===== src/rtl/lif_pkg.sv =====
// Shared sizing constants and types for the time-multiplexed LIF scheduler.
package lif_pkg;

  localparam int unsigned N              = 8;
  localparam int unsigned W              = 8;
  localparam int unsigned THRESH_DEFAULT = 200;

  typedef enum logic [1:0] {
    IDLE,
    CALC,
    COMMIT
  } fsm_t;

  typedef logic [$clog2(N)-1:0] slot_t;

endpackage


===== src/rtl/lif_tdm_scheduler_if.sv =====
// Control/observation bundle between the pin-side driver and the LIF scheduler.
interface lif_tdm_scheduler_if;
  import lif_pkg::*;

  logic         en;
  logic [W-1:0] current;
  logic         cfg_we;
  slot_t        cfg_addr;
  logic [W-1:0] cfg_data;
  slot_t        slot;
  logic         busy;
  logic [W-1:0] state;
  logic [N-1:0] spike;
  logic         frame_done;

  modport master (
    output en, current, cfg_we, cfg_addr, cfg_data,
    input  slot, busy, state, spike, frame_done
  );

  modport slave (
    input  en, current, cfg_we, cfg_addr, cfg_data,
    output slot, busy, state, spike, frame_done
  );

endinterface


===== src/rtl/lif_update.sv =====
// Combinational leaky-integrate-and-fire step for one neuron: leak by half,
// add current (suppressed while refractory), saturate, compare to threshold.
module lif_update
  import lif_pkg::*;
(
  input  logic [W-1:0] mem,
  input  logic [W-1:0] current,
  input  logic [W-1:0] thr,
  input  logic [1:0]   refr,
  output logic [W-1:0] next,
  output logic         fire
);

  logic [W-1:0] eff;
  logic [W:0]   sum;

  always_comb begin
    eff  = (refr != 2'd0) ? '0 : current;
    sum  = {1'b0, eff} + {2'b00, mem[W-1:1]};
    next = sum[W] ? '1 : sum[W-1:0];
    fire = (refr == 2'd0) && (next >= thr);
  end

endmodule


===== src/rtl/lif_tdm_scheduler.sv =====
// Round-robin scheduler sharing one lif_update across N virtual neurons,
// two cycles per neuron (CALC, COMMIT), publishing a spike vector per frame.
module lif_tdm_scheduler
  import lif_pkg::*;
#(
  parameter int unsigned REFRAC = 2
) (
  input logic               clk,
  input logic               rst_n,
  lif_tdm_scheduler_if.slave bus
);

  fsm_t         fsm_q, fsm_d;
  slot_t        slot_q, slot_d;

  logic [W-1:0] mem  [N];
  logic [W-1:0] thr  [N];
  logic [1:0]   refr [N];

  logic [W-1:0] upd_next, next_q;
  logic         upd_fire, fire_q;
  logic [N-1:0] shadow_q, shadow_set, spike_q;
  logic         frame_done_q;
  logic         last_commit;

  lif_update u_update (
    .mem     (mem[slot_q]),
    .current (bus.current),
    .thr     (thr[slot_q]),
    .refr    (refr[slot_q]),
    .next    (upd_next),
    .fire    (upd_fire)
  );

  assign last_commit = (fsm_q == COMMIT) && (slot_q == slot_t'(N - 1));

  always_comb begin
    fsm_d  = fsm_q;
    slot_d = slot_q;
    case (fsm_q)
      IDLE: begin
        if (bus.en) begin
          fsm_d  = CALC;
          slot_d = '0;
        end
      end
      CALC: fsm_d = COMMIT;
      COMMIT: begin
        if (last_commit) begin
          // Slot only moves on entry to CALC; IDLE keeps the last slot shown.
          if (bus.en) begin
            fsm_d  = CALC;
            slot_d = '0;
          end else begin
            fsm_d = IDLE;
          end
        end else begin
          fsm_d  = CALC;
          slot_d = slot_q + slot_t'(1);
        end
      end
      default: fsm_d = IDLE;
    endcase
  end

  always_ff @(posedge clk or negedge rst_n) begin
    if (!rst_n) begin
      fsm_q  <= IDLE;
      slot_q <= '0;
    end else begin
      fsm_q  <= fsm_d;
      slot_q <= slot_d;
    end
  end

  // Threshold writes land on the clock edge, so a concurrent CALC sees the old value.
  always_ff @(posedge clk or negedge rst_n) begin
    if (!rst_n) begin
      thr <= '{default: W'(THRESH_DEFAULT)};
    end else if (bus.cfg_we) begin
      thr[bus.cfg_addr] <= bus.cfg_data;
    end
  end

  always_comb begin
    shadow_set         = shadow_q;
    shadow_set[slot_q] = fire_q;
  end

  always_ff @(posedge clk or negedge rst_n) begin
    if (!rst_n) begin
      mem          <= '{default: '0};
      refr         <= '{default: '0};
      next_q       <= '0;
      fire_q       <= 1'b0;
      shadow_q     <= '0;
      spike_q      <= '0;
      frame_done_q <= 1'b0;
    end else begin
      frame_done_q <= last_commit;
      if (fsm_q == CALC) begin
        next_q <= upd_next;
        fire_q <= upd_fire;
      end
      if (fsm_q == COMMIT) begin
        if (fire_q) begin
          mem[slot_q]  <= '0;
          refr[slot_q] <= 2'(REFRAC);
        end else begin
          mem[slot_q] <= next_q;
          if (refr[slot_q] != 2'd0) refr[slot_q] <= refr[slot_q] - 2'd1;
        end
        if (last_commit) begin
          spike_q  <= shadow_set;
          shadow_q <= '0;
        end else begin
          shadow_q <= shadow_set;
        end
      end
    end
  end

  assign bus.slot       = slot_q;
  assign bus.busy       = (fsm_q != IDLE);
  assign bus.state      = next_q;
  assign bus.spike      = spike_q;
  assign bus.frame_done = frame_done_q;

endmodule


===== src/flat_wrapper.sv =====
// flat-port wrapper written by rule: the top's interface ports become plain ports
module lif_tdm_scheduler_flat import lif_pkg::*;
#(
  parameter int unsigned REFRAC = 2
)
  (clk, rst_n, bus_en, bus_current, bus_cfg_we, bus_cfg_addr, bus_cfg_data, bus_slot, bus_busy, bus_state, bus_spike, bus_frame_done);
  lif_tdm_scheduler_if bus_i ();
  input logic clk;
  input logic rst_n;
  input wire logic [$bits(bus_i.en)-1:0] bus_en;
  input wire logic [$bits(bus_i.current)-1:0] bus_current;
  input wire logic [$bits(bus_i.cfg_we)-1:0] bus_cfg_we;
  input wire logic [$bits(bus_i.cfg_addr)-1:0] bus_cfg_addr;
  input wire logic [$bits(bus_i.cfg_data)-1:0] bus_cfg_data;
  output wire logic [$bits(bus_i.slot)-1:0] bus_slot;
  output wire logic [$bits(bus_i.busy)-1:0] bus_busy;
  output wire logic [$bits(bus_i.state)-1:0] bus_state;
  output wire logic [$bits(bus_i.spike)-1:0] bus_spike;
  output wire logic [$bits(bus_i.frame_done)-1:0] bus_frame_done;
  assign bus_i.en = bus_en;
  assign bus_i.current = bus_current;
  assign bus_i.cfg_we = bus_cfg_we;
  assign bus_i.cfg_addr = bus_cfg_addr;
  assign bus_i.cfg_data = bus_cfg_data;
  assign bus_slot = bus_i.slot;
  assign bus_busy = bus_i.busy;
  assign bus_state = bus_i.state;
  assign bus_spike = bus_i.spike;
  assign bus_frame_done = bus_i.frame_done;
  lif_tdm_scheduler #(.REFRAC(REFRAC)) u_core (.clk(clk), .rst_n(rst_n), .bus(bus_i));
endmodule

===== config.mk =====
export PLATFORM = ihp-sg13g2
export DESIGN_NAME = lif_tdm_scheduler_flat
export DESIGN_NICKNAME = d
export VERILOG_FILES = /design/src/rtl/lif_pkg.sv /design/src/rtl/lif_tdm_scheduler_if.sv /design/src/rtl/lif_update.sv /design/src/rtl/lif_tdm_scheduler.sv /design/src/flat_wrapper.sv
export SDC_FILE = /design/constraint.sdc
export NUM_CORES = 1
export LEC_CHECK = 0
export BUFFER_PORTS_ARGS = -buffer_cell sg13g2_buf_2
export CORE_MARGIN = 24
export CORE_UTILIZATION = 55
export CTS_CLUSTER_SIZE = 8
export DETAILED_ROUTE_END_ITERATION = 8
export PLACE_DENSITY = 0.87
export SYNTH_ARGS = -nofsm -noshare
export SYNTH_HDL_FRONTEND = slang
export SYNTH_SLANG_ARGS = --single-unit

===== constraint.sdc =====
create_clock -name clk -period 2 [get_ports clk]
set_input_delay 0.1 -clock clk [delete_from_list [all_inputs] [get_ports clk]]
set_output_delay 0.1 -clock clk [all_outputs]
set_load 0.05 [all_outputs]

==> impl_metrics.ini, run 1 <==
[setup_path]
crit_slowest_cell = or3_2
cp.required_ns = 2.24
critPathMaxFanout = 8
worstRegToRegCells = 16
start_kind = flop
reg2reg_from = u_core.bus.slot[1]
cp_top_family = simple AND/OR/NAND/NOR gates
rr_endpoint = u_core.fire_q
slowest_delay_ns = 0.25
crit_chain = buf_8 > buf_8 > mux2_1 > nor2_2 > nor4_2 > buf_8 > o21ai_1 > or3_2 > nor4_2 > buf_1 > nor4_2 > nand4_1 > nand4_1 > and2_1 > or4_1 > o21ai_1
r2r_slack_ns = -0.26
crit_buf_inv = 4
cp.arrival_ns = 2.50
critical_path_class = reg -> reg
end_kind = flop

[clock_network]
htreeDepth = 5
clock_path_buffers = 3
cts.clk_slew.worst_paths_ns = 0.03
root_buffer = buf_8
cts_buffers = 49
clock-sinks = 166
clk_latency_ns = 0.37
cts_tree = done

[finish]
fin_area_um2 = 18990
n_antenna_cell = 0
fillCellCount = 1184
drive_above_1_share = 0.1504
fin_nets = 1082
syn2layout_area_growth_pct = 19.34
instances_no_fill = 1064

[power]
leakage_nw = 746.8
peakVddDrop_mv = 10.87
power.density_nw_per_um2 = 866.0

[timing]
tightest_slew_ns = 0.4824
fmax_mhz = 443.4
holdWs_ns = 0.05324
drv_fanout = 1
finalWorstPathRequiredPeriod_ns = 2.255
fin_ws_ns = -0.2553
rsz0062_at_grt = yes
fin_worst_skew_ns = 0.007945
final-hold-violation-count = 0
setup_violations = 7
slew_headroom = 0.8076
timing.final.crit_share = 1.128
slew_viol_final = 0

[global_routing]
grt_pass1_wl_um = 52100
grt_antenna_before_repair = 0
grt_overflow = 0
grt_usage = 0.09432
grt_pass1_vias = 7326
grt_max_degree = 17

[routing]
drt_wl_total_um = 34070
drtIter0Drc = 522
first_pass_iters = 5
avgRoutedWirePerCell_um = 32.02
ant_nets = 0
routed_via_density = 6.960
drcViolationCount = 0
routed-via-count = 7405

[logic_synthesis]
synth.most_common_cell = dfrbpq_1
synthTopCellsByCount = dfrbpq_1, mux2_1, o21ai_1, nand2_1, buf_1
syn_nets = 855
ys_types = 37
yosysTopAreaCell = dfrbpq_1
synth_top_area_share = 0.5111
yosysWarnings = 1
synth_area_leaders = dfrbpq_1, mux2_1, o21ai_1
ys_seq_area_frac = 0.5111
synth_cells = 832
synth-main-ff-cell = dfrbpq_1
synth_seq_cells = 166
avgSynthCellArea_um2 = 19.13
mappedNetlistArea_um2 = 15910

[die]
io_pins = 44
fp.dieW_um = 218.1
num_tap_cells = 0
die_area_um2 = 47560
row_count = 44
die_y_um = 218.1
start_util = 0.5630
coreArea_um2 = 28260

[placed_design]
dpl_cell_area_um2 = 17080
dp_cells = 988
port_buffers = 43
finalWeightedCongestion = 0.5474
dp_hpwl_um = 24250

[hold_path]
hold_depth = 3
worstHoldStart = bus_cfg_we
min_to = u_core.thr[7]
hp-class = in -> reg

[run]
cap_violations = 0

[outcome]
status = complete, but fails checks
violations = fanout limit, setup timing
==> cell type report <==
cell class	instances	area (µm²)	share of cell area
Sequential cell	166	8138	0.4285
Multi-Input combinational cell	571	7047	0.3711
Timing Repair Buffer	247	2126	0.1120
Clock buffer	50	1511	0.07959
Inverter	24	134.3	0.007071
Clock inverter	6	32.66	0.001720
==> power breakdown <==
| group | internal [mW] | switching, mW |
|---|---|---|
| clock | 2.38 | 1.10 |
| combinational | 2.97 | 3.59 |
| sequential | 5.96 | 0.441 |
| total | 11.3 | 5.13 |
==> metrics by stage <==
stage	worst slack [ns]	utilization	TNS, ns	power, mW
floorplan	-0.1758	-	-0.1758	10.46
global placement	-0.1692	0.6043	-0.3485	12.22
detailed placement	-0.2069	0.6043	-0.4871	12.41
CTS	-0.1806	0.6684	-0.6165	16.18
global route	-0.3356	0.6719	-1.666	17.11
finish	-0.2553	0.6719	-0.7209	16.45
==> worst max-delay path by stage <==
stage / from / endpoint / slack (ns) / depth (start not counted)
6_report: u_core.bus.slot[1] / u_core.fire_q / -0.26 / 16
5_1_grt: u_core.bus.slot[0] / u_core.fire_q / -0.34 / 16
4_1_cts: u_core.bus.slot[1] / u_core.fire_q / -0.18 / 16
3_5_place_dp: u_core.bus.slot[1] / u_core.fire_q / -0.21 / 13
3_3_place_gp: u_core.bus.slot[0] / u_core.fire_q / -0.17 / 13
2_1_floorplan: u_core.bus.slot[0] / u_core.fire_q / -0.18 / 14
==> state kept, by name, summed over array words and instances, names as in the netlist <==
signal	cells
u_core.thr	64
u_core.bus.slot	3
u_core.refr	16
u_core.mem	56
u_core.shadow_q	7
u_core.fsm_q	2
u_core.bus.state	8
u_core.bus.spike	8
u_core.bus.frame_done	1
u_core.fire_q	1
==> cells in the final DEF, fill, tap and decap left out, types with 2 or more instances in the layout <==
cell | netlist | final
o21ai_1 | 90 | 90
dfrbpq_1 | 166 | 163
and2_1 | 15 | 15
buf_4 | 2 | 5
buf_2 | 7 | 65
buf_8 | 1 | 39
buf_1 | 57 | 163
nand3b_1 | 4 | 4
dfrbpq_2 | 0 | 3
buf_16 | 4 | 16
a21oi_2 | 1 | 5
nor4_2 | 1 | 5
nor3_2 | 1 | 3
mux4_1 | 14 | 14
nor2b_1 | 25 | 24
or3_1 | 3 | 2
dlygate4sd3_1 | 0 | 9
or2_1 | 10 | 10
mux2_1 | 143 | 142
a221oi_1 | 8 | 8
inv_1 | 24 | 28
nor2_2 | 5 | 6
nand3_1 | 15 | 15
nor4_1 | 6 | 2
a22oi_1 | 18 | 18
xnor2_1 | 3 | 3
a21o_1 | 9 | 8
nand2b_1 | 24 | 24
or4_1 | 4 | 4
nand2_2 | 1 | 5
nand2_1 | 65 | 61
inv_2 | 0 | 2
a21oi_1 | 31 | 27
nor2_1 | 49 | 48
nor3_1 | 12 | 10
xor2_1 | 3 | 3
nand4_1 | 8 | 8
==> worst reg2reg max path: stages, from the launching register on <==
cell and delay (ns):
dfrbpq_2 0.20, buf_8 0.10, buf_8 0.08, mux2_1 0.14, nor2_2 0.04, nor4_2 0.17, buf_8 0.12, o21ai_1 0.09
or3_2 0.25, nor4_2 0.19, buf_1 0.12, nor4_2 0.06, nand4_1 0.07, nand4_1 0.15, and2_1 0.10, or4_1 0.18
o21ai_1 0.08
==> what timing repair did <==
item                                    in CTS  in global routing
setup buffers                                3                  8
endpoints found under the setup margin       8                  9
pin swaps                                   10                 24
hold endpoints to repair                    58                  0
hold buffers                                 9                  0
gates resized for setup                     18                 12
==> cell families (layout without fill, tap and decap cells) <==
family	count (synthesis)	count (layout)	share of synthesized area
xor gates and xnor gates	6	6	0.005473
and+or+nand+nor	251	251	0.1373
AOI/OAI and AO/OA	157	157	0.09665
muxes	157	157	0.1966
buffers and inverters	95	327	0.05291
DFF	166	166	0.5111
==> routing by layer <==
metal	share of wire	track usage	wire length, µm
Metal2	0.50	0.2394	17020
Metal3	0.42	0.1406	14150
Metal4	0.083	0.009010	2836
Metal5	0.0019	0	65
No activity file was read; power rests on OpenSTA's default activity.
==> run 2: changes to the inputs <==
--- a/config.mk
+++ b/config.mk
@@ -6,11 +6,13 @@
 export NUM_CORES = 1
 export LEC_CHECK = 0
 export BUFFER_PORTS_ARGS = -buffer_cell sg13g2_buf_2
+export CAP_MARGIN = 20
 export CORE_MARGIN = 24
 export CORE_UTILIZATION = 55
 export CTS_CLUSTER_SIZE = 8
 export DETAILED_ROUTE_END_ITERATION = 8
 export PLACE_DENSITY = 0.87
+export SLEW_MARGIN = 15
 export SYNTH_ARGS = -nofsm -noshare
 export SYNTH_HDL_FRONTEND = slang
 export SYNTH_SLANG_ARGS = --single-unit
==> constraint.sdc (replaced) <==
create_clock -name clk -period 2 [get_ports clk]
set_input_delay 0.4 -clock clk [delete_from_list [all_inputs] [get_ports clk]]
set_output_delay 0.4 -clock clk [all_outputs]
set_load 0.05 [all_outputs]
==> run 2 against run 1 <==
  * The flow still finishes with violations (fanout limit, setup timing)
  * Combinational power grew 3%
  * Total power grew 1.3%
  * Critical endpoint unchanged
  * Clock-buffer cell count is the same
  * Hold slack improved by 0.18 ns
  * Core utilization increased by 0.19 points
  * Final area up 0.28%
  * Maximum frequency shrank 2.8%
  * Worst setup slack got worse by 0.065 ns
  * Wire length increased by 4.1%
  * Die area stayed put
  * Largest power group unchanged
  * Register-to-register slack worse by 0.07 ns
==> impl_metrics.ini, run 2 (synthesis results as in run 1) <==
[die]
start_util = 0.5630
fp.dieW_um = 218.1
die_area_um2 = 47560
row_count = 44
io_pins = 44
num_tap_cells = 0
coreArea_um2 = 28260
die_y_um = 218.1

[clock_network]
clock_path_buffers = 3
hold_buffers = 0
clk_latency_ns = 0.38
cts_tree = done
clock-sinks = 166
root_buffer = buf_8
cts.clk_slew.worst_paths_ns = 0.03
htreeDepth = 5
cts_buffers = 49

[setup_path]
rr_endpoint = u_core.fire_q
start_kind = flop
critical_path_class = reg -> reg
reg2reg_from = u_core.bus.slot[0]
end_kind = flop
critPathMaxFanout = 6
r2r_slack_ns = -0.32
cp.arrival_ns = 2.56
cp.required_ns = 2.24
worstRegToRegCells = 15

[timing]
slew_viol_final = 0
finalWorstPathRequiredPeriod_ns = 2.321
tightest_slew_ns = 0.4395
timing.final.crit_share = 1.160
rsz0062_at_grt = yes
fin_ws_ns = -0.3208
final-hold-violation-count = 0
fin_worst_skew_ns = 0.01106
fmax_mhz = 430.9
setup_violations = 7
slew_headroom = 0.8247
drv_fanout = 1

[finish]
instances_no_fill = 1067
fillCellCount = 1177
reg_top3 = u_core.thr x64, u_core.mem x56, u_core.refr x16
drive_above_1_share = 0.1678
top_register = u_core.thr
largest_reg_flops = 64
mostFrequentLayoutCells = buf_1, dfrbpq_1, mux2_1
syn2layout_area_growth_pct = 19.67
n_antenna_cell = 0
layout_commonest_cell = buf_1
fin_nets = 1085

[power]
switching_share = 0.3146
power_frac_comb = 0.404
p_sw_mw = 5.239
finalPower_mw = 16.65
seq_power_share = 0.384
leakage_nw = 742.7
peakVddDrop_mv = 10.15
internal_power_mw = 11.41
clockPowerShare = 0.211
power.density_nw_per_um2 = 874.4

[placed_design]
dp_cells = 994
finalWeightedCongestion = 0.4953
place_ws_ns = -0.3064
port_buffers = 43
dp_hpwl_um = 24390

[global_routing]
grt_overflow = 0
grt_max_degree = 17
grt_pass1_vias = 7369
grt_usage = 0.09761
grt_antenna_before_repair = 0
grt_pass1_wl_um = 53720

[routing]
first_pass_iters = 4
drcViolationCount = 0
drt_wl_total_um = 35460
ant_nets = 0
routed_via_density = 7.000
drtIter0Drc = 643
avgRoutedWirePerCell_um = 33.24
routed-via-count = 7469

[outcome]
status = complete, but fails checks
violations = fanout limit, setup timing

[hold_path]
hp-class = in -> reg
worstHoldStart = bus_en
min_to = u_core.fsm_q[0]
hold_depth = 3

[run]
cap_violations = 0
==> run 2: repair_timing <==
item | 4_1_cts | 5_1_grt
pin swaps | 12 | 27
setup buffers | 6 | 11
setup endpoints to repair | 9 | 14
gates resized for setup | 20 | 24
==> run 2: worst max path at each step <==
stage / startpoint / end / slack (ns) / cells past startpoint
after CTS: u_core.bus.slot[1] / u_core.fire_q / -0.24 / 16
after global routing: u_core.bus.slot[0] / u_core.fire_q / -0.41 / 15
after floorplan: u_core.bus.slot[0] / u_core.fire_q / -0.18 / 14
after detailed placement: u_core.bus.slot[1] / u_core.fire_q / -0.31 / 14
final: u_core.bus.slot[0] / u_core.fire_q / -0.32 / 15
after global placement: u_core.bus.slot[0] / u_core.fire_q / -0.19 / 14
==> run 2: critical path, stage by stage, from the launching register on <==
cell      delay, ns
dfrbpq_2       0.23
buf_2          0.11
or2_2          0.14
o21ai_1        0.17
buf_1          0.12
a21o_1         0.14
nand2_1        0.11
a21o_1         0.17
nor3_1         0.21
or4_1          0.16
buf_1          0.07
o21ai_1        0.10
nand4_1        0.08
a21oi_1        0.09
or4_1          0.18
o21ai_1        0.10
==> run 2: cell type report <==
type | count | area, µm² | area share
Clock inverter | 6 | 32.66 | 0.001715
Sequential cell | 166 | 8138 | 0.4273
Clock buffer | 50 | 1511 | 0.07937
Multi-Input combinational cell | 571 | 7087 | 0.3722
Timing Repair Buffer | 250 | 2137 | 0.1122
Inverter | 24 | 136.1 | 0.007146
==> run 2: power groups by stage <==
stage	combinational [mW]	sequential, mW	clock, mW
6_report	6.73	6.40	3.52
2_1_floorplan	4.02	6.45	0
4_1_cts	6.33	6.39	3.50
3_3_place_gp	5.86	6.38	0
3_5_place_dp	6.04	6.40	0
5_1_grt	7.17	6.47	3.66
==> run 2: layer usage <==
layer	track usage	part of all wire	routed length (µm)
Metal5	0	0.0015	52
Metal4	0.009561	0.083	2926
Metal3	0.1438	0.41	14500
Metal2	0.2498	0.51	17980
==> run 2: through the flow <==
stage,hold slack (ns),util,instance area (µm²),setup TNS [ns]
4_1_cts,0.2130,0.6673,18860,-0.7730
2_1_floorplan,0.2609,-,15990,-0.1758
3_3_place_gp,0.2712,0.6076,17170,-0.5979
6_report,0.2317,0.6738,19040,-1.367
5_1_grt,0.2132,0.6738,19040,-2.271
3_5_place_dp,0.2770,0.6076,17170,-1.211
==> run 3: changes to the inputs <==
--- a/config.mk
+++ b/config.mk
@@ -15,4 +15,5 @@
 export SLEW_MARGIN = 15
 export SYNTH_ARGS = -nofsm -noshare
 export SYNTH_HDL_FRONTEND = slang
+export SYNTH_HIERARCHICAL = 1
 export SYNTH_SLANG_ARGS = --single-unit
==> run 3 against run 2 <==
  * The flow still finishes with violations (fanout limit, setup timing)
  * Register-to-register slack worse by 0.25 ns
  * Die area is 1.0% lower
  * First-iteration DRC count is 21% lower
  * Clock-buffer cell count stayed put
  * Non-clock buffer count is 12 higher
  * Hold slack worse by 0.0021 ns
  * Combinational power is 18% lower
  * Largest cell class unchanged
  * Global-route usage is 0.23 points lower
  * Total power is 7.9% lower
  * Wire length is 4.0% lower
  * Area after synthesis is 1.3% lower
==> impl_metrics.ini, run 3 <==
[timing]
final-hold-violation-count = 0
tightest_slew_ns = 0.5012
setup_tns_ns = -3.682
setup_violations = 9
rsz0062_at_grt = yes
drv_fanout = 1
fmax_mhz = 388.8
fin_worst_skew_ns = 0.008010
slew_viol_final = 0
finalWorstPathRequiredPeriod_ns = 2.572
slew_headroom = 0.8001
timing.final.crit_share = 1.286
holdWs_ns = 0.2296
fin_ws_ns = -0.5723

[power]
leakage_nw = 737.3
internal_power_mw = 10.77
seq_power_share = 0.414
peakVddDrop_mv = 11.90
switching_share = 0.2975
power_frac_comb = 0.359
clockPowerShare = 0.227
finalPower_mw = 15.34
p_sw_mw = 4.562
power.density_nw_per_um2 = 815.7

[hold_path]
min_to = u_core/thr[35]
hold_depth = 2
hp-class = in -> reg
worstHoldStart = bus_cfg_data[3]

[setup_path]
end_kind = flop
slowest_delay_ns = 0.27
rr_endpoint = u_core/fire_q
worstRegToRegCells = 21
crit_chain = buf_8 > buf_8 > nand2_1 > nand2b_1 > o21ai_1 > inv_1 > o21ai_1 > buf_2 > or2_1 > nand2_1 > o21ai_1 > nand2_2 > a221oi_1 > buf_2 > nand2_1 > a22oi_1 > o21ai_1 > a21o_1 > nor4_1 > nand2_1 > o21ai_1
crit_slowest_cell = dfrbpq_2
cp.arrival_ns = 2.81
start_kind = flop
cp.required_ns = 2.24
critPathMaxFanout = 8
critical_path_class = reg -> reg
crit_top_cell = o21ai_1
reg2reg_from = u_core/bus.slot[1]
r2r_slack_ns = -0.57

[logic_synthesis]
avgSynthCellArea_um2 = 18.46
mappedNetlistArea_um2 = 15710
synth_cells = 851
syn_nets = 874
yosysWarnings = 5

[die]
num_tap_cells = 0
fp.dieW_um = 217.0
start_util = 0.5589
die_area_um2 = 47090
row_count = 44
io_pins = 44
die_y_um = 217.0
coreArea_um2 = 28100

[clock_network]
cts_buffers = 49
cts_tree = done
root_buffer = buf_8
clk_latency_ns = 0.37
clock-sinks = 166
hold_buffers = 0
clock_path_buffers = 3
cts.clk_slew.worst_paths_ns = 0.03
htreeDepth = 5

[finish]
largest_reg_flops = 64
drive_above_1_share = 0.1439
n_antenna_cell = 0
top_register = u_core/thr
instances_no_fill = 1105
reg_top3 = u_core/thr x64, u_core/mem x56, u_core/refr x16
syn2layout_area_growth_pct = 19.71
fin_nets = 1123
mostFrequentLayoutCells = buf_1, dfrbpq_1, o21ai_1
layout_commonest_cell = buf_1

[placed_design]
port_buffers = 43
finalWeightedCongestion = 0.5211
dp_hpwl_um = 24160
dp_cells = 1026

[outcome]
violations = fanout limit, setup timing
status = complete, but fails checks

[routing]
avgRoutedWirePerCell_um = 30.82
first_pass_iters = 5
routed_via_density = 6.957
routed-via-count = 7688
drtIter0Drc = 508
drcViolationCount = 0
ant_nets = 0
drt_wl_total_um = 34060

[global_routing]
grt_pass1_wl_um = 52500
grt_overflow = 0
grt_antenna_before_repair = 0
grt_usage = 0.09530
grt_pass1_vias = 7476
grt_max_degree = 17

[run]
cap_violations = 0
run 3: worst max-delay path, delay by kind of cell, from the launching register on:
kind            cells  cell delay [ns]
buf+inv             5             0.58
compound gates      8             0.84
flops               1             0.27
simple gates        8             0.77
run 3: timing repair:
item,CTS,global route
pin swaps,20,14
setup endpoints to repair,9,14
resized for setup,9,7
setup buffers,22,7
run 3: cell type report:
| class | instances | area, µm² |
|---|---|---|
| Clock buffer | 50 | 1511 |
| Timing Repair Buffer | 262 | 2261 |
| Sequential cell | 166 | 8138 |
| Multi-Input combinational cell | 581 | 6635 |
| Inverter | 40 | 225.0 |
| Fill cell | 1243 | 9299 |
| Clock inverter | 6 | 32.66 |
run 3: how the worst max path moves through the flow:
stage | start | to | slack, ns
after floorplan | u_core/bus.slot[1] | u_core/fire_q | -0.51
after global routing | u_core/bus.slot[1] | u_core/fire_q | -0.76
final | u_core/bus.slot[1] | u_core/fire_q | -0.57
after CTS | u_core/bus.slot[0] | u_core/fire_q | -0.46
after global placement | u_core/bus.slot[1] | u_core/fire_q | -0.51
after detailed placement | u_core/bus.slot[1] | u_core/fire_q | -0.63
run 3: layer usage:
metal / wire length (µm) / GRT usage / up-vias
Metal5: 79 / 0 / -
Metal1: - / - / 3644
Metal4: 2809 / 0.004634 / 7
Metal3: 14670 / 0.1491 / 409
Metal2: 16500 / 0.2376 / 3628
run 3: power groups by stage:
stage	combinational (mW)	sequential [mW]	clock, mW
2_1_floorplan	3.42	6.40	0
3_5_place_dp	4.99	6.36	0
6_report	5.51	6.34	3.48
3_3_place_gp	4.88	6.34	0
5_1_grt	5.94	6.42	3.64
4_1_cts	5.29	6.34	3.49
run 3: per-stage QoR:
| stage | utilization | instance area [µm²] | worst slack (ns) |
|---|---|---|---|
| 5_1_grt | 0.6691 | 18800 | -0.7576 |
| 6_report | 0.6691 | 18800 | -0.5723 |
| 3_3_place_gp | 0.6043 | 16980 | -0.5059 |
| 4_1_cts | 0.6667 | 18740 | -0.4607 |
| 2_1_floorplan | - | 15910 | -0.5082 |
| 3_5_place_dp | 0.6043 | 16980 | -0.6253 |
